### config.mk
export PLATFORM = asap7
export DESIGN_NAME = axis_ctrlsrc_offset_cal
export DESIGN_NICKNAME = d
export VERILOG_FILES = /design/src/rtl/axis_ctrlsrc_offset_cal.sv
export SDC_FILE = /design/constraint.sdc
export NUM_CORES = 1
export LEC_CHECK = 0
export CAP_MARGIN = 10
export CORE_ASPECT_RATIO = 1.2
export CORE_UTILIZATION = 55
export CORNER = BC
export DETAILED_ROUTE_END_ITERATION = 10
export DONT_BUFFER_PORTS = 1
export MAX_ROUTING_LAYER = M5
export PLACE_DENSITY = 0.84
export SLEW_MARGIN = 40
export SYNTH_ARGS = -nofsm -noshare
export SYNTH_HDL_FRONTEND = slang
export SYNTH_SLANG_ARGS = --single-unit
### constraint.sdc
# times in ps, capacitances in fF
create_clock -name a_clk -period 340 [get_ports a_clk]
set_input_delay 68 -clock a_clk [delete_from_list [all_inputs] [get_ports a_clk]]
set_output_delay 68 -clock a_clk [all_outputs]
set_load 10 [all_outputs]
### src/rtl/axis_ctrlsrc_offset_cal.sv
// Offset-calibration sequencer for the control-source select stage.
// Freezes the feedback path, waits a settle interval, averages 2^LOG2_NAVG valid
// samples and latches the negated mean as signal_offset.
// Optional accumulation watchdog: define CTRLSRC_CAL_TIMEOUT_EN to enable it.
module axis_ctrlsrc_offset_cal #(
  parameter int unsigned SAXIS_DATA_WIDTH = 32,
  parameter int unsigned LOG2_NAVG        = 10,
  parameter int unsigned SETTLE_CYCLES    = 256,
  parameter int unsigned TIMEOUT_CYCLES   = 65536
) (
  input  logic                        a_clk,
  input  logic                        a_rst,
  input  logic [SAXIS_DATA_WIDTH-1:0] S_AXIS_tdata,
  input  logic                        S_AXIS_tvalid,
  input  logic                        cal_start,
  input  logic                        cal_abort,
  input  logic [1:0]                  selection_ln_req,
  output logic [1:0]                  selection_ln,
  output logic [SAXIS_DATA_WIDTH-1:0] signal_offset,
  output logic                        ctrl_hold,
  output logic                        cal_done,
  output logic                        cal_error
);

  localparam int unsigned W    = SAXIS_DATA_WIDTH;
  localparam int unsigned AccW = SAXIS_DATA_WIDTH + LOG2_NAVG;
  localparam int unsigned CntW = LOG2_NAVG + 1;
  localparam int unsigned SetW = $clog2(SETTLE_CYCLES + 1);

  localparam logic [CntW-1:0] LastSmp    = CntW'((2 ** LOG2_NAVG) - 1);
  localparam logic [SetW-1:0] SettleLast = SetW'(SETTLE_CYCLES - 1);
  localparam logic [W-1:0]    MinVal     = {1'b1, {(W-1){1'b0}}};
  localparam logic [W-1:0]    MaxVal     = {1'b0, {(W-1){1'b1}}};

  typedef enum logic [1:0] {StIdle, StSettle, StAccum, StLatch} state_e;

  state_e          state_q, state_d;
  logic [SetW-1:0] settle_cnt_q;
  logic [CntW-1:0] smp_cnt_q;
  logic [AccW-1:0] acc_q;
  logic [AccW-1:0] sample_ext;
  logic [W-1:0]    mean;
  logic [W-1:0]    offset_next;
  logic            hold_d;
  logic            timeout_hit;

`ifdef CTRLSRC_CAL_TIMEOUT_EN
  localparam int unsigned WdW    = $clog2(TIMEOUT_CYCLES + 1);
  localparam logic [WdW-1:0] WdLast = WdW'(TIMEOUT_CYCLES - 1);

  logic [WdW-1:0] wd_cnt_q;
  logic           cal_error_q;

  // Watchdog fires on an idle cycle that completes TIMEOUT_CYCLES without a sample
  assign timeout_hit = (state_q == StAccum) && !cal_abort && !S_AXIS_tvalid &&
                       (wd_cnt_q == WdLast);
  assign cal_error   = cal_error_q;
`else
  assign timeout_hit = 1'b0;
  assign cal_error   = 1'b0;
`endif

  assign sample_ext = {{LOG2_NAVG{S_AXIS_tdata[W-1]}}, S_AXIS_tdata};
  // Arithmetic shift right by LOG2_NAVG, truncated to sample width (always fits)
  assign mean        = acc_q[LOG2_NAVG +: W];
  assign offset_next = (mean == MinVal) ? MaxVal : (W'(0) - mean);

  // Hold also covers the cal_done cycle so downstream resumes with the new offset
  assign hold_d = (state_d != StIdle) || (state_q == StLatch);

  // Next-state decode; abort has priority over every other transition
  always_comb begin
    state_d = state_q;
    unique case (state_q)
      StIdle: begin
        if (cal_start && !cal_abort) state_d = StSettle;
      end
      StSettle: begin
        if (cal_abort)                         state_d = StIdle;
        else if (settle_cnt_q == SettleLast)   state_d = StAccum;
      end
      StAccum: begin
        if (cal_abort)                                state_d = StIdle;
        else if (S_AXIS_tvalid && smp_cnt_q == LastSmp) state_d = StLatch;
        else if (timeout_hit)                         state_d = StIdle;
      end
      StLatch: state_d = StIdle;
      default: state_d = StIdle;
    endcase
  end

  // State, datapath and registered outputs
  always_ff @(posedge a_clk or posedge a_rst) begin
    if (a_rst) begin
      state_q       <= StIdle;
      settle_cnt_q  <= '0;
      smp_cnt_q     <= '0;
      acc_q         <= '0;
      signal_offset <= '0;
      selection_ln  <= 2'b00;
      ctrl_hold     <= 1'b0;
      cal_done      <= 1'b0;
`ifdef CTRLSRC_CAL_TIMEOUT_EN
      wd_cnt_q      <= '0;
      cal_error_q   <= 1'b0;
`endif
    end else begin
      state_q      <= state_d;
      cal_done     <= 1'b0;
      ctrl_hold    <= hold_d;
      selection_ln <= hold_d ? 2'b00 : selection_ln_req;
      unique case (state_q)
        StIdle: begin
          if (state_d == StSettle) begin
            settle_cnt_q <= '0;
            smp_cnt_q    <= '0;
            acc_q        <= '0;
`ifdef CTRLSRC_CAL_TIMEOUT_EN
            wd_cnt_q     <= '0;
            cal_error_q  <= 1'b0;
`endif
          end
        end
        StSettle: begin
          settle_cnt_q <= settle_cnt_q + 1'b1;
        end
        StAccum: begin
          if (S_AXIS_tvalid) begin
            acc_q     <= acc_q + sample_ext;
            smp_cnt_q <= smp_cnt_q + 1'b1;
          end
`ifdef CTRLSRC_CAL_TIMEOUT_EN
          wd_cnt_q <= S_AXIS_tvalid ? '0 : wd_cnt_q + 1'b1;
          if (timeout_hit) cal_error_q <= 1'b1;
`endif
        end
        StLatch: begin
          signal_offset <= offset_next;
          cal_done      <= 1'b1;
        end
        default: ;
      endcase
    end
  end

endmodule

## Word level (Yosys, flattened, before mapping)

Cells that the tools add are included.

| cells by class | value |
|---|---|
| add/sub/neg operators | 4 |
| $mul | 0 |
| div/mod/pow operators | 0 |
| order comparisons | 0 |
| equality and inequality tests | 9 |
| shift operators | 0 |
| muxes and demuxes | 17 |
| bitwise logic cells | 0 |
| reduce and logical (&&, ||, !) cells | 10 |

Operators by type and width:

| kind | number |
|---|---|
| $mux 42 | 2 |
| $pmux 42 s2 | 1 |
| $add 42x42->42 | 1 |
| $eq 32x32->1 const B | 1 |
| $mux 32 | 1 |
| $sub 1x32->32 const A | 1 |
| $mux 11 | 2 |
| $pmux 11 s2 | 1 |
| $pmux 9 s2 | 1 |
| $mux 2 | 6 |
| $add 11x1->11 const B | 1 |
| $eq 11x10->1 const B | 1 |
| $add 9x1->9 const B | 1 |
| $eq 9x8->1 const B | 1 |
| $mux 9 | 1 |
| $pmux 2 s4 | 1 |
| $reduce_bool 2->1 | 3 |
| $eq 2x1->1 const B | 2 |
| $eq 2x2->1 const B | 2 |
| $ne 2x2->1 const B | 2 |
| $reduce_and 3->1 | 1 |
| $logic_and 1x1->1 | 2 |
| $logic_not 2->1 | 1 |
| $reduce_and 2->1 | 1 |
| 3 further kinds | 3 |

| word-level totals | value |
|---|---|
| register bits | 100 |
| latch bits | 0 |
| memory bits (writable) | 0 |
| memory bits (read-only) | 0 |
| output and inout port bits | 37 |
| logic and storage cells | 48 |
| memories kept | 0 |

## Depth between registers and ports, before layout

Gate-level depths: netlist of run 1.

| depth | value |
|---|---|
| depth in word-level cells | 8 |
| gate-level depth with buffers | 13 |
| depth with buffers taken out | 13 |

## Worst setup path after synthesis of run 1

OpenSTA, ideal clock, no wires.

| timing path | value |
|---|---|
| path type | register -> register |
| start point | reg acc_q[14] |
| end point | reg signal_offset[11] |
| data arrival time | 332.0 ps |
| required time | 324.5 ps |
| path slack | -7.6 ps |
| cell stages (with the launch flop) | 11 |
| buffers on the path | 1 |
| period minus slack after synthesis | 347.6 ps |
| path through | DFFASRHQNx1 > AND5x2 > AND4x2 > AND4x2 > AND5x1 > AND4x2 > AND4x2 > AND3x4 > NOR2x2 > BUFx12f > AOI22x1 |

| between the ends | value |
|---|---|
| word-level cells in the longest chain between the ends | 2 |
| elaborated cells on any way between the ends | 3 |

Ends and longest elaborated chain:

| element | line | text |
|---|---|---|
| from (decl) | 40 | `logic [AccW-1:0] acc_q;` |
| from (signal assigned) | 129 | `acc_q <= acc_q + sample_ext;` |
| $sub 1x32->32 or $eq 32x32->1 (tied branches) | 66 | `assign offset_next = (mean == MinVal) ? MaxVal : (W'(0) - mean);` |
| $mux 32 * | 66 |  |
| to (signal assigned) | 138 | `signal_offset <= offset_next;` |
| to (decl) | 19 | `output logic [SAXIS_DATA_WIDTH-1:0] signal_offset,` |

Mark *: on every way between the ends. The rest lies on a longest branch, timed or not.
A chain may end at the register's enable or synchronous reset.

## Worst setup path after layout of run 1

| timing path | value |
|---|---|
| start point | reg acc_q[14] |
| end point | reg signal_offset[30] |

The elaborated chain is that of the path after synthesis.

==> metrics.txt, run 1 <==
# TYPE chip_impl_metric gauge
chip_impl_metric{name="num-fill-cells",unit=""} 1237
chip_impl_metric{name="synth_cell_types",unit=""} 46
chip_impl_metric{name="worst_setup_hold_path_clk_slew",unit="ps"} 25
chip_impl_metric{name="timing.hold.ws",unit="ps"} 7.69
chip_impl_info{name="yosysMostFrequentCell",value="INVx1_ASAP7_75t_R"} 1
chip_impl_metric{name="drc_errors",unit=""} 0
chip_impl_metric{name="ff2ff_path_depth",unit=""} 11
chip_impl_metric{name="area_growth",unit="%"} 6.84
chip_impl_metric{name="synth_sequential_area_ratio",unit=""} 0.299
chip_impl_metric{name="avgRoutedWirePerCell",unit="µm"} 2.16
chip_impl_metric{name="detailedRoute.firstPassIterationCount",unit=""} 4
chip_impl_metric{name="fmax",unit="MHz"} 2990
chip_impl_metric{name="cts_num_sinks",unit=""} 100
chip_impl_metric{name="fraction_of_synthesis_flops_using_an_asynchronous_set_or_reset_pin",unit=""} 1.00
chip_impl_info{name="tritoncts_clock_tree",value="built"} 1
chip_impl_metric{name="vias_per_cell",unit=""} 7.72
chip_impl_metric{name="die_h",unit="µm"} 18.6
chip_impl_metric{name="holdPathStages",unit=""} 1
chip_impl_metric{name="floorplan.die_area",unit="µm²"} 296
chip_impl_metric{name="power_per_cell_area",unit="mW/mm²"} 7950
chip_impl_info{name="dominant_register_cell_in_the_synthesized_netlist",value="DFFASRHQNx1_ASAP7_75t_R"} 1
chip_impl_metric{name="skew",unit="ps"} 5.14
chip_impl_metric{name="first_global_vias",unit=""} 8536
chip_impl_metric{name="post-route-util",unit=""} 0.596
chip_impl_metric{name="worstSkewPairLatency",unit="ps"} 54
chip_impl_metric{name="n_antenna_cell",unit=""} 0
chip_impl_metric{name="timing.final.hold_violations",unit=""} 0
chip_impl_metric{name="grt_first_pass_wirelength",unit="mm"} 4.09
chip_impl_metric{name="max-cap-violations",unit=""} 0
chip_impl_metric{name="worstMarginPinSlew",unit="ps"} 128
chip_impl_metric{name="gr-total-overflow",unit=""} 0
chip_impl_metric{name="sequential_cell_area",unit="µm²"} 37.9
chip_impl_info{name="cell_accounting_for_the_most_synthesized_area",value="DFFASRHQNx1_ASAP7_75t_R"} 1
chip_impl_metric{name="critPathRequiredTime",unit="ps"} 381
chip_impl_info{name="clock-root-buffer",value="BUFx4_ASAP7_75t_R"} 1
chip_impl_metric{name="synth.top_cell.area_share",unit=""} 0.299
chip_impl_metric{name="drt_iter0_markers",unit=""} 229
chip_impl_info{name="crit_path_end_kind",value="flip-flop"} 1
chip_impl_info{name="status",value="finished, final reports clean"} 1
chip_impl_info{name="cp-start-kind",value="flip-flop"} 1
chip_impl_metric{name="drv_slew",unit=""} 0
chip_impl_metric{name="ratio_of_cells_with_drive_above_1_in_the_final_layout",unit=""} 0.316
chip_impl_metric{name="io_buffer_count",unit=""} 0
chip_impl_metric{name="worst-path-max-fanout",unit=""} 6
chip_impl_metric{name="fin_crit",unit="ps"} 334
chip_impl_metric{name="route.final.wire_length",unit="mm"} 2.61
chip_impl_metric{name="fin_nets",unit=""} 1121
chip_impl_metric{name="antenna_viol_nets_final",unit=""} 0
chip_impl_metric{name="postSynthCellCount",unit=""} 992
chip_impl_metric{name="power.total",unit="W"} 0.00108
chip_impl_metric{name="total_leakage_power",unit="nW"} 82.0
chip_impl_metric{name="initial_utilization",unit=""} 0.557
chip_impl_metric{name="boundaryPins",unit=""} 76
chip_impl_info{name="holdCritPathClass",value="input pin to flip-flop"} 1
chip_impl_metric{name="final_cell_count_no_fill",unit=""} 1208
chip_impl_metric{name="setup_viol",unit=""} 0
chip_impl_metric{name="maxSlewHeadroom",unit=""} 0.601
chip_impl_metric{name="core_area",unit="µm²"} 228
chip_impl_metric{name="multiInputGateArea",unit="µm²"} 79.0
chip_impl_metric{name="placed_cells",unit=""} 1182
chip_impl_metric{name="syn_area_per_cell",unit="µm²"} 0.128
chip_impl_metric{name="synth-seq-cells",unit=""} 100
chip_impl_metric{name="peak_ir_drop_on_the_vdd_network",unit="mV"} 3.18
chip_impl_metric{name="route.vias.total",unit=""} 9320
chip_impl_metric{name="layout_worst_path_cycle_share",unit=""} 0.983
chip_impl_metric{name="cts-resized-gates",unit=""} 0
chip_impl_metric{name="worst-endpoint-arrival",unit="ps"} 375
chip_impl_info{name="criticalPathCategory",value="flip-flop to flip-flop"} 1
chip_impl_metric{name="cts_hold_buf",unit=""} 0
chip_impl_info{name="synth_area_leaders",value="DFFASRHQNx1_ASAP7_75t_R, XNOR2x2_ASAP7_75t_R, AO21x1_ASAP7_75t_R"} 1
chip_impl_metric{name="gp_congestion",unit=""} 0.638
chip_impl_metric{name="ys.warnings.count",unit=""} 1
chip_impl_metric{name="die_w",unit="µm"} 15.9
chip_impl_info{name="grt_setup_unrepaired",value="false"} 1
chip_impl_metric{name="half_perimeter_wire_length_of_the_detailed_placement_result",unit="mm"} 1.95
chip_impl_metric{name="clk_path_buf_depth",unit=""} 2
chip_impl_metric{name="cts_made_buffers",unit=""} 9
chip_impl_metric{name="h-tree-depth",unit=""} 3
chip_impl_metric{name="netlist_area",unit="µm²"} 127
chip_impl_metric{name="grt_util_all_layers",unit=""} 0.139
chip_impl_metric{name="grt_start_max_net_pins",unit=""} 56
chip_impl_metric{name="row_count",unit=""} 61
chip_impl_metric{name="tns",unit="ps"} 0
chip_impl_info{name="synth.top_cells.by_count",value="INVx1_ASAP7_75t_R, DFFASRHQNx1_ASAP7_75t_R, AO21x1_ASAP7_75t_R"} 1
## placed cells by master, fill, tap and decap left out, types with 17 or more instances in the layout
master,instances
OR2x2_ASAP7_75t_R,18
AND2x2_ASAP7_75t_R,83
OA211x2_ASAP7_75t_R,22
XNOR2x2_ASAP7_75t_R,74
NOR2x1_ASAP7_75t_R,17
AND4x1_ASAP7_75t_R,21
DFFASRHQNx1_ASAP7_75t_R,100
AO21x1_ASAP7_75t_R,86
OA21x2_ASAP7_75t_R,53
OAI21x1_ASAP7_75t_R,44
BUFx3_ASAP7_75t_R,29
AND3x1_ASAP7_75t_R,57
AOI21x1_ASAP7_75t_R,21
INVx1_ASAP7_75t_R,126
AOI22x1_ASAP7_75t_R,22
NAND2x1_ASAP7_75t_R,44
OR3x1_ASAP7_75t_R,33
TIEHIx1_ASAP7_75t_R,100
## layout make-up
class / count / area share
Tap cell: 122 / 0.0262
Sequential cell: 100 / 0.280
Clock buffer: 9 / 0.00677
Multi-Input combinational cell: 709 / 0.582
Tie cell: 101 / 0.0326
Timing Repair Buffer: 33 / 0.0230
Inverter: 127 / 0.0411
Clock inverter: 7 / 0.00828
## sequential cells by signal, indices dropped and copies added, names as in the netlist
signal	flops
acc_q	42
smp_cnt_q	11
selection_ln	2
ctrl_hold	1
signal_offset	32
cal_done	1
state_q	2
settle_cnt_q	9
## critical path, cell delays in order, from the launching register on
cell	delay (ps)
DFFASRHQNx1_ASAP7_75t_R	48
AND5x2_ASAP7_75t_R	35
AND4x2_ASAP7_75t_R	29
AND4x2_ASAP7_75t_R	32
AND5x2_ASAP7_75t_R	27
AND4x2_ASAP7_75t_R	29
BUFx3_ASAP7_75t_R	19
AND3x1_ASAP7_75t_R	25
AND4x1_ASAP7_75t_R	25
XNOR2x2_ASAP7_75t_R	22
OR3x1_ASAP7_75t_R	12
OA21x2_ASAP7_75t_R	16
## metrics by stage
step,instance area (µm²),setup WS (ps)
2_1_floorplan,131,-0.960
3_3_place_gp,133,7.40
3_5_place_dp,133,4.49
4_1_cts,135,1.76
5_1_grt,136,0.898
6_report,136,5.79
## path summary, 6_finish.rpt
kind | start | end | slack [ps]
setup / recovery | acc_q[14]$_DFFE_PP0P_ | signal_offset[30]$_DFFE_PP0P_ | 6
hold / removal | cal_abort | state_q[1]$_DFF_PP0_ | 8
setup reg to reg | acc_q[14]$_DFFE_PP0P_ | signal_offset[30]$_DFFE_PP0P_ | 6
hold reg to reg | signal_offset[21]$_DFFE_PP0P_ | signal_offset[21]$_DFFE_PP0P_ | 38
max in group asynchronous | a_rst | settle_cnt_q[0]$_DFFE_PP0P_ | 238
min in group asynchronous | a_rst | acc_q[37]$_DFFE_PP0P_ | 21
## report_power, final
| group | internal (W) | switching [W] | leakage (nW) | total [W] |
|---|---|---|---|---|
| sequential | 0.000310 | 0.0000449 | 10.3 | 0.000355 |
| combinational | 0.000236 | 0.000229 | 70.5 | 0.000466 |
| clock | 0.0000808 | 0.000176 | 1.24 | 0.000257 |
## cell families (layout without fill, tap and decap cells)
| family | after synthesis | after routing | share of synthesized area |
|---|---|---|---|
| fa+ha+maj | 10 | 10 | 0.0109 |
| compound gates | 304 | 304 | 0.275 |
| buf+inv | 182 | 176 | 0.0804 |
| other cells | 2 | 101 | 0.000689 |
| simple gates | 311 | 312 | 0.230 |
| xor+xnor | 83 | 83 | 0.105 |
| flops | 100 | 100 | 0.299 |
## routing by layer
metal	share of wire	wire length, µm	global-route usage
M7	0	0	-
M6	0	0	-
M5	0.038	100	0.0338
M4	0.10	269	0.0304
M3	0.54	1400	0.234
M2	0.32	834	0.219
## what timing repair did
item	4_1_cts	5_1_grt
endpoints found under the setup margin	1	19
setup buffers	2	7
cloned	0	1
pin swaps	0	1
No activity file was read; power rests on OpenSTA's default activity.
==> run 2, diff against run 1 <==
==> constraint.sdc (replaced) <==
# times in ps, capacitances in fF
create_clock -name a_clk -period 340 [get_ports a_clk]
set_input_delay 34 -clock a_clk [delete_from_list [all_inputs] [get_ports a_clk]]
set_output_delay 34 -clock a_clk [all_outputs]
set_load 10 [all_outputs]
==> run 2 against run 1 <==
Cell count up 1.2%. Global-route usage about the same. Sequential cell count unchanged. Sequential share of layout area down 0.30 points. Worst hold slack worse by 4.3 ps. Sequential power up 1%. Utilization up 0.65 points. Largest cell class unchanged. Largest power group unchanged.
==> metrics.txt, run 2 (synthesis gave the netlist of run 1 again) <==
# TYPE chip_impl_metric gauge
chip_impl_metric{name="fmax",unit="MHz"} 3010
chip_impl_info{name="hold-path-endpoint",value="acc_q[2]$_DFFE_PP0P_"} 1
chip_impl_info{name="holdCritPathClass",value="input pin to flip-flop"} 1
chip_impl_metric{name="worst_setup_hold_path_clk_slew",unit="ps"} 24
chip_impl_metric{name="area_growth",unit="%"} 8.00
chip_impl_metric{name="skew",unit="ps"} 4.76
chip_impl_metric{name="die_h",unit="µm"} 18.6
chip_impl_metric{name="route.vias.total",unit=""} 9368
chip_impl_info{name="r2r_end",value="signal_offset[30]$_DFFE_PP0P_"} 1
chip_impl_info{name="critPathMostFrequentCell",value="AND4x2_ASAP7_75t_R"} 1
chip_impl_metric{name="fin_nets",unit=""} 1136
chip_impl_metric{name="fin_crit",unit="ps"} 332
chip_impl_metric{name="avgRoutedWirePerCell",unit="µm"} 2.12
chip_impl_info{name="clock-root-buffer",value="BUFx4_ASAP7_75t_R"} 1
chip_impl_metric{name="first_global_vias",unit=""} 8521
chip_impl_metric{name="route.final.wire_length",unit="mm"} 2.59
chip_impl_metric{name="drc_errors",unit=""} 0
chip_impl_metric{name="peak_ir_drop_on_the_vdd_network",unit="mV"} 3.06
chip_impl_metric{name="critPathRequiredTime",unit="ps"} 388
chip_impl_metric{name="detailedRoute.firstPassIterationCount",unit=""} 4
chip_impl_info{name="path_cells",value="AND5x2 > AND4x2 > AND4x2 > AND5x2 > AND4x2 > BUFx3 > AND3x1 > AND4x1 > XNOR2x2 > OR3x1 > OA21x2"} 1
chip_impl_metric{name="m4WireLength",unit="µm"} 259
chip_impl_metric{name="cts_num_sinks",unit=""} 100
chip_impl_info{name="most-common-layout-cells",value="INVx1_ASAP7_75t_R, DFFASRHQNx1_ASAP7_75t_R, TIEHIx1_ASAP7_75t_R"} 1
chip_impl_metric{name="post-route-worst-setup-slack",unit="ps"} 7.57
chip_impl_metric{name="max-cap-violations",unit=""} 0
chip_impl_metric{name="boundaryPins",unit=""} 76
chip_impl_info{name="r2r-start",value="acc_q[13]$_DFFE_PP0P_"} 1
chip_impl_metric{name="worst-path-max-fanout",unit=""} 6
chip_impl_metric{name="route.m3.wl",unit="mm"} 1.38
chip_impl_info{name="status",value="finished, final reports clean"} 1
chip_impl_metric{name="worst-r2r-setup-slack",unit="ps"} 8
chip_impl_info{name="timing.critical_path.from",value="acc_q[13]$_DFFE_PP0P_"} 1
chip_impl_metric{name="num-fill-cells",unit=""} 1201
chip_impl_metric{name="io_buffer_count",unit=""} 0
chip_impl_metric{name="total_leakage_power",unit="nW"} 82.9
chip_impl_metric{name="drv_slew",unit=""} 0
chip_impl_metric{name="drt_iter0_markers",unit=""} 278
chip_impl_metric{name="die_w",unit="µm"} 15.9
chip_impl_info{name="hold_path.startpoint",value="S_AXIS_tdata[2]"} 1
chip_impl_metric{name="h-tree-depth",unit=""} 3
chip_impl_metric{name="grt_start_max_net_pins",unit=""} 56
chip_impl_metric{name="dpl_worst_slack",unit="ps"} 7.36
chip_impl_metric{name="cp.buffers_inverters",unit=""} 1
chip_impl_metric{name="ff2ff_path_depth",unit=""} 11
chip_impl_metric{name="m2Wirelength",unit="µm"} 851
chip_impl_info{name="worst_path_dominant_cell_family",value="simple AND/OR/NAND/NOR gates"} 1
chip_impl_metric{name="timing.final.hold_violations",unit=""} 0
chip_impl_info{name="tritoncts_clock_tree",value="built"} 1
chip_impl_metric{name="n_antenna_cell",unit=""} 0
chip_impl_info{name="reg.largest.list",value="acc_q (42), signal_offset (32), smp_cnt_q (11)"} 1
chip_impl_metric{name="floorplan.die_area",unit="µm²"} 296
chip_impl_info{name="criticalPathCategory",value="flip-flop to flip-flop"} 1
chip_impl_info{name="cp-start-kind",value="flip-flop"} 1
chip_impl_info{name="cp_slowest_cell",value="DFFASRHQNx1_ASAP7_75t_R"} 1
chip_impl_metric{name="maxSlewHeadroom",unit=""} 0.560
chip_impl_metric{name="worstSkewPairLatency",unit="ps"} 53
chip_impl_metric{name="worstMarginPinSlew",unit="ps"} 141
chip_impl_metric{name="tns",unit="ps"} 0
chip_impl_metric{name="final_cell_count_no_fill",unit=""} 1223
chip_impl_metric{name="power_per_cell_area",unit="mW/mm²"} 7890
chip_impl_metric{name="cts_made_buffers",unit=""} 9
chip_impl_info{name="largest_register_by_flop_count",value="acc_q"} 1
chip_impl_metric{name="grt_util_all_layers",unit=""} 0.138
chip_impl_metric{name="post_place_instance_area",unit="µm²"} 133
chip_impl_metric{name="half_perimeter_wire_length_of_the_detailed_placement_result",unit="mm"} 1.95
chip_impl_info{name="grt_setup_unrepaired",value="false"} 1
chip_impl_metric{name="layout_worst_path_cycle_share",unit=""} 0.978
chip_impl_metric{name="antenna_viol_nets_final",unit=""} 0
chip_impl_metric{name="row_count",unit=""} 61
chip_impl_metric{name="core_area",unit="µm²"} 228
chip_impl_metric{name="ratio_of_cells_with_drive_above_1_in_the_final_layout",unit=""} 0.326
chip_impl_metric{name="holdPathStages",unit=""} 3
chip_impl_metric{name="post-route-util",unit=""} 0.602
chip_impl_metric{name="gp_congestion",unit=""} 0.643
chip_impl_metric{name="initial_utilization",unit=""} 0.557
chip_impl_info{name="crit_path_end_kind",value="flip-flop"} 1
chip_impl_metric{name="clk_path_buf_depth",unit=""} 2
chip_impl_metric{name="gr-total-overflow",unit=""} 0
chip_impl_info{name="final_common_cell",value="INVx1_ASAP7_75t_R"} 1
chip_impl_metric{name="largest_register_ffs",unit=""} 42
chip_impl_metric{name="grt_first_pass_wirelength",unit="mm"} 4.07
chip_impl_metric{name="worst-endpoint-arrival",unit="ps"} 381
chip_impl_metric{name="vias_per_cell",unit=""} 7.66
chip_impl_metric{name="design_area",unit="µm²"} 137
chip_impl_metric{name="setup_viol",unit=""} 0
chip_impl_metric{name="timing.critical_path.slowest_cell_delay",unit="ps"} 47
chip_impl_metric{name="placed_cells",unit=""} 1184
[run 2: layout make-up]
type / instances / area (µm²) / area share
Clock buffer: 9 / 0.919 / 0.00670
Clock inverter: 7 / 1.11 / 0.00808
Inverter: 127 / 5.57 / 0.0406
Multi-Input combinational cell: 708 / 78.9 / 0.576
Sequential cell: 100 / 37.9 / 0.277
Tap cell: 122 / 3.56 / 0.0260
Tie cell: 101 / 4.42 / 0.0322
Timing Repair Buffer: 49 / 4.69 / 0.0343
[run 2: worst max-delay path by stage]
stage	to	slack (ps)	cells after the start
4_1_cts	signal_offset[2]$_DFFE_PP0P_	3	11
3_5_place_dp	signal_offset[2]$_DFFE_PP0P_	7	11
2_1_floorplan	signal_offset[11]$_DFFE_PP0P_	-1	11
6_report	signal_offset[30]$_DFFE_PP0P_	8	11
5_1_grt	signal_offset[30]$_DFFE_PP0P_	3	11
3_3_place_gp	signal_offset[2]$_DFFE_PP0P_	8	11
[run 2: metrics by stage]
| step | power [W] | hold WS, ps |
|---|---|---|
| finish | 0.00108 | 3.40 |
| global route | 0.00112 | 0.261 |
| CTS | 0.00108 | 0.0151 |
| detailed placement | 0.000824 | 31.1 |
| global placement | 0.000818 | 30.8 |
| floorplan | 0.000789 | 30.0 |
[run 2: worst register-to-register path, stage by stage, from the launching register on]
cell and delay [ps]:
DFFASRHQNx1_ASAP7_75t_R 47, AND5x2_ASAP7_75t_R 35, AND4x2_ASAP7_75t_R 30, AND4x2_ASAP7_75t_R 32, AND5x2_ASAP7_75t_R 27, AND4x2_ASAP7_75t_R 29, BUFx3_ASAP7_75t_R 19, AND3x1_ASAP7_75t_R 26
AND4x1_ASAP7_75t_R 25, XNOR2x2_ASAP7_75t_R 25, OR3x1_ASAP7_75t_R 20, OA21x2_ASAP7_75t_R 13
[run 2: power breakdown]
| part | switching (W) | internal (W) | total [W] |
|---|---|---|---|
| combinational | 0.000226 | 0.000241 | 0.000467 |
| sequential | 0.0000489 | 0.000310 | 0.000359 |
| clock | 0.000174 | 0.0000807 | 0.000254 |
| total | 0.000449 | 0.000632 | 0.00108 |
[run 2: what timing repair did]
item / in CTS / in global routing
endpoints found under the hold margin: 10 / 65
setup endpoints to repair: 0 / 1
resized for setup: 0 / 2
setup buffers: 0 / 1
hold buffers: 14 / 6
[run 2: metal layers]
| layer | part of all wire | vias to the layer above | GRT usage |
|---|---|---|---|
| M5 | 0.037 | 0 | 0.0308 |
| M2 | 0.33 | 5185 | 0.224 |
| M6 | 0 | 0 | - |
| M7 | 0 | - | - |
| M3 | 0.53 | 561 | 0.232 |
| M1 | - | 3554 | - |
| M4 | 0.10 | 68 | 0.0283 |
==> run 3, diff against run 2 <==
==> constraint.sdc (replaced) <==
# times in ps, capacitances in fF
create_clock -name a_clk -period 300 [get_ports a_clk]
set_input_delay 30 -clock a_clk [delete_from_list [all_inputs] [get_ports a_clk]]
set_output_delay 30 -clock a_clk [all_outputs]
set_load 10 [all_outputs]
==> run 3 against run 2 <==
Worst hold slack worse by 1.4 ps. Combinational power increased by 26%. Sequential share of layout area decreased by 0.93 points. Cell count rose by 4.7%. Non-clock buffer count grew 57. The run now ends with setup timing unresolved. Routed wire length increased by 3.8%. Utilization rose by 2.1 points. Clock skew fell by 0.23 ps. Total power grew 20%. Cell area is 3.5% higher. Clock power rose by 21%.
==> metrics.txt, run 3 (synthesis gave the netlist of run 1 again) <==
# TYPE chip_impl_metric gauge
chip_impl_metric{name="clk_path_buf_depth",unit=""} 2
chip_impl_metric{name="die_h",unit="µm"} 18.6
chip_impl_info{name="clock-root-buffer",value="BUFx4_ASAP7_75t_R"} 1
chip_impl_metric{name="fmax",unit="MHz"} 3140
chip_impl_info{name="r2r-start",value="acc_q[13]$_DFFE_PP0P_"} 1
chip_impl_metric{name="drc_errors",unit=""} 0
chip_impl_metric{name="core_area",unit="µm²"} 228
chip_impl_metric{name="maxSlewHeadroom",unit=""} 0.558
chip_impl_metric{name="timing.final.hold_violations",unit=""} 0
chip_impl_metric{name="cts_num_sinks",unit=""} 100
chip_impl_metric{name="worstMarginPinSlew",unit="ps"} 141
chip_impl_metric{name="worst-path-max-fanout",unit=""} 8
chip_impl_metric{name="fin_nets",unit=""} 1193
chip_impl_metric{name="first_global_vias",unit=""} 8956
chip_impl_metric{name="largest_register_ffs",unit=""} 42
chip_impl_metric{name="skew",unit="ps"} 4.53
chip_impl_metric{name="cts_made_buffers",unit=""} 9
chip_impl_metric{name="antenna_viol_nets_final",unit=""} 0
chip_impl_info{name="cp-start-kind",value="flip-flop"} 1
chip_impl_metric{name="n_antenna_cell",unit=""} 0
chip_impl_metric{name="worst-r2r-setup-slack",unit="ps"} -18
chip_impl_metric{name="boundaryPins",unit=""} 76
chip_impl_metric{name="io_buffer_count",unit=""} 0
chip_impl_metric{name="die_w",unit="µm"} 15.9
chip_impl_metric{name="design_area",unit="µm²"} 142
chip_impl_metric{name="worst-endpoint-arrival",unit="ps"} 358
chip_impl_metric{name="tns",unit="ps"} -431
chip_impl_info{name="grt_setup_unrepaired",value="true"} 1
chip_impl_info{name="hold_path.startpoint",value="S_AXIS_tdata[29]"} 1
chip_impl_metric{name="route.vias.total",unit=""} 9750
chip_impl_info{name="crit_path_end_kind",value="flip-flop"} 1
chip_impl_info{name="status",value="finished, violations left"} 1
chip_impl_metric{name="critPathRequiredTime",unit="ps"} 340
chip_impl_metric{name="max-cap-violations",unit=""} 0
chip_impl_info{name="holdCritPathClass",value="input pin to flip-flop"} 1
chip_impl_metric{name="grt_first_pass_wirelength",unit="mm"} 4.23
chip_impl_metric{name="drt_iter0_markers",unit=""} 213
chip_impl_metric{name="peak_ir_drop_on_the_vdd_network",unit="mV"} 3.24
chip_impl_metric{name="post-route-worst-setup-slack",unit="ps"} -18.1
chip_impl_metric{name="row_count",unit=""} 61
chip_impl_metric{name="power_per_cell_area",unit="mW/mm²"} 9130
chip_impl_metric{name="detailedRoute.firstPassIterationCount",unit=""} 4
chip_impl_metric{name="gp_congestion",unit=""} 0.648
chip_impl_metric{name="route.final.wire_length",unit="mm"} 2.69
chip_impl_info{name="criticalPathCategory",value="flip-flop to flip-flop"} 1
chip_impl_metric{name="placed_cells",unit=""} 1219
chip_impl_info{name="final_common_cell",value="INVx1_ASAP7_75t_R"} 1
chip_impl_info{name="tritoncts_clock_tree",value="built"} 1
chip_impl_metric{name="grt_start_max_net_pins",unit=""} 56
chip_impl_metric{name="h-tree-depth",unit=""} 3
chip_impl_metric{name="avgRoutedWirePerCell",unit="µm"} 2.10
chip_impl_metric{name="area_growth",unit="%"} 11.8
chip_impl_info{name="timing.critical_path.from",value="acc_q[13]$_DFFE_PP0P_"} 1
chip_impl_metric{name="worst_setup_hold_path_clk_slew",unit="ps"} 25
chip_impl_metric{name="half_perimeter_wire_length_of_the_detailed_placement_result",unit="mm"} 1.99
chip_impl_metric{name="layout_worst_path_cycle_share",unit=""} 1.06
chip_impl_metric{name="final_cell_count_no_fill",unit=""} 1280
chip_impl_info{name="reg.largest.list",value="acc_q (42), signal_offset (32), smp_cnt_q (11)"} 1
chip_impl_metric{name="post_place_instance_area",unit="µm²"} 136
chip_impl_metric{name="drv_slew",unit=""} 0
chip_impl_metric{name="fin_crit",unit="ps"} 318
chip_impl_info{name="most-common-layout-cells",value="INVx1_ASAP7_75t_R, DFFASRHQNx1_ASAP7_75t_R, TIEHIx1_ASAP7_75t_R"} 1
chip_impl_metric{name="gr-total-overflow",unit=""} 0
chip_impl_metric{name="setup_viol",unit=""} 35
chip_impl_metric{name="total_leakage_power",unit="nW"} 90.0
chip_impl_metric{name="initial_utilization",unit=""} 0.557
chip_impl_info{name="largest_register_by_flop_count",value="acc_q"} 1
chip_impl_metric{name="vias_per_cell",unit=""} 7.62
chip_impl_metric{name="worstSkewPairLatency",unit="ps"} 52
chip_impl_info{name="violated_checks",value="setup timing"} 1
chip_impl_metric{name="grt_util_all_layers",unit=""} 0.143
chip_impl_metric{name="floorplan.die_area",unit="µm²"} 296
chip_impl_metric{name="ratio_of_cells_with_drive_above_1_in_the_final_layout",unit=""} 0.364
[run 3: cell count changes in the layout (fill, tap and decap cells not counted), moves of 2 or more]
cell and change:
AO21x1_ASAP7_75t_R -2, INVx5_ASAP7_75t_R -2, INVx1_ASAP7_75t_R -2, INVx4_ASAP7_75t_R +2
AND2x4_ASAP7_75t_R +2, CKINVDCx5p33_ASAP7_75t_R -2, AND2x2_ASAP7_75t_R -2, AO21x2_ASAP7_75t_R +2
BUFx3_ASAP7_75t_R +43, BUFx6f_ASAP7_75t_R +6, BUFx2_ASAP7_75t_R +11
[run 3: report_power, final]
part / internal, W / total (W) / switching (W)
combinational: 0.000311 / 0.000590 / 0.000279
sequential: 0.000352 / 0.000398 / 0.0000459
clock: 0.000123 / 0.000308 / 0.000185
total: 0.000786 / 0.00130 / 0.000510
[run 3: stage by stage]
stage / worst slack (ps) / util / power [W] / hold slack [ps]
after floorplan: -41.0 / - / 0.000894 / 26.0
after global placement: -15.9 / 0.597 / 0.000948 / 26.8
after detailed placement: -18.9 / 0.597 / 0.000956 / 27.1
after CTS: -16.1 / 0.616 / 0.00128 / 0.0678
after global routing: -24.1 / 0.623 / 0.00133 / 0.00392
final: -18.1 / 0.623 / 0.00130 / 2.01
[run 3: layout make-up]
class	instances	area (µm²)
fillers	1199	85.8
flip-flops and latches	100	37.9
clock buffers	12	1.40
repair buffers	106	9.48
well taps	122	3.56
inverters	127	5.61
clock inverters	4	0.365
multi-input cells	708	79.1
tie cells	101	4.42
[run 3: path summary, 6_finish.rpt]
check / cells after the start / to
max reg2reg: 11 / signal_offset[2]$_DFFE_PP0P_
min reg2reg: 1 / signal_offset[15]$_DFFE_PP0P_
min in group asynchronous: 3 / selection_ln[1]$_DFF_PP0_
max: 11 / signal_offset[2]$_DFFE_PP0P_
min: 3 / acc_q[29]$_DFFE_PP0P_
max in group asynchronous: 3 / acc_q[16]$_DFFE_PP0P_
[run 3: routing by layer]
layer  routed length (µm)  vias up  global-route usage  part of all wire
M6                      0        0                   -                 0
M5                     74        0              0.0272             0.028
M1                      -     3668                   -                 -
M4                    267       63              0.0259             0.099
M7                      0        -                   -                 0
M2                    868     5412               0.229              0.32
M3                   1480      607               0.249              0.55
[run 3: worst max-delay path, cell delays in order (launching register included)]
cell and delay [ps]:
DFFASRHQNx1_ASAP7_75t_R 48, AND5x2_ASAP7_75t_R 32, AND4x2_ASAP7_75t_R 28, AND4x2_ASAP7_75t_R 29
AND5x2_ASAP7_75t_R 25, AND4x2_ASAP7_75t_R 29, AND4x2_ASAP7_75t_R 28, AND3x4_ASAP7_75t_R 22
NOR2x2_ASAP7_75t_R 19, BUFx6f_ASAP7_75t_R 20, OAI21x1_ASAP7_75t_R 5, OA21x2_ASAP7_75t_R 17
[run 3: timing repair]
action,CTS,global route
endpoints found under the setup margin,34,43
hold buffers,28,2
pin swaps,19,26
resized for setup,4,11
hold endpoints to repair,56,2
setup buffers,4,11
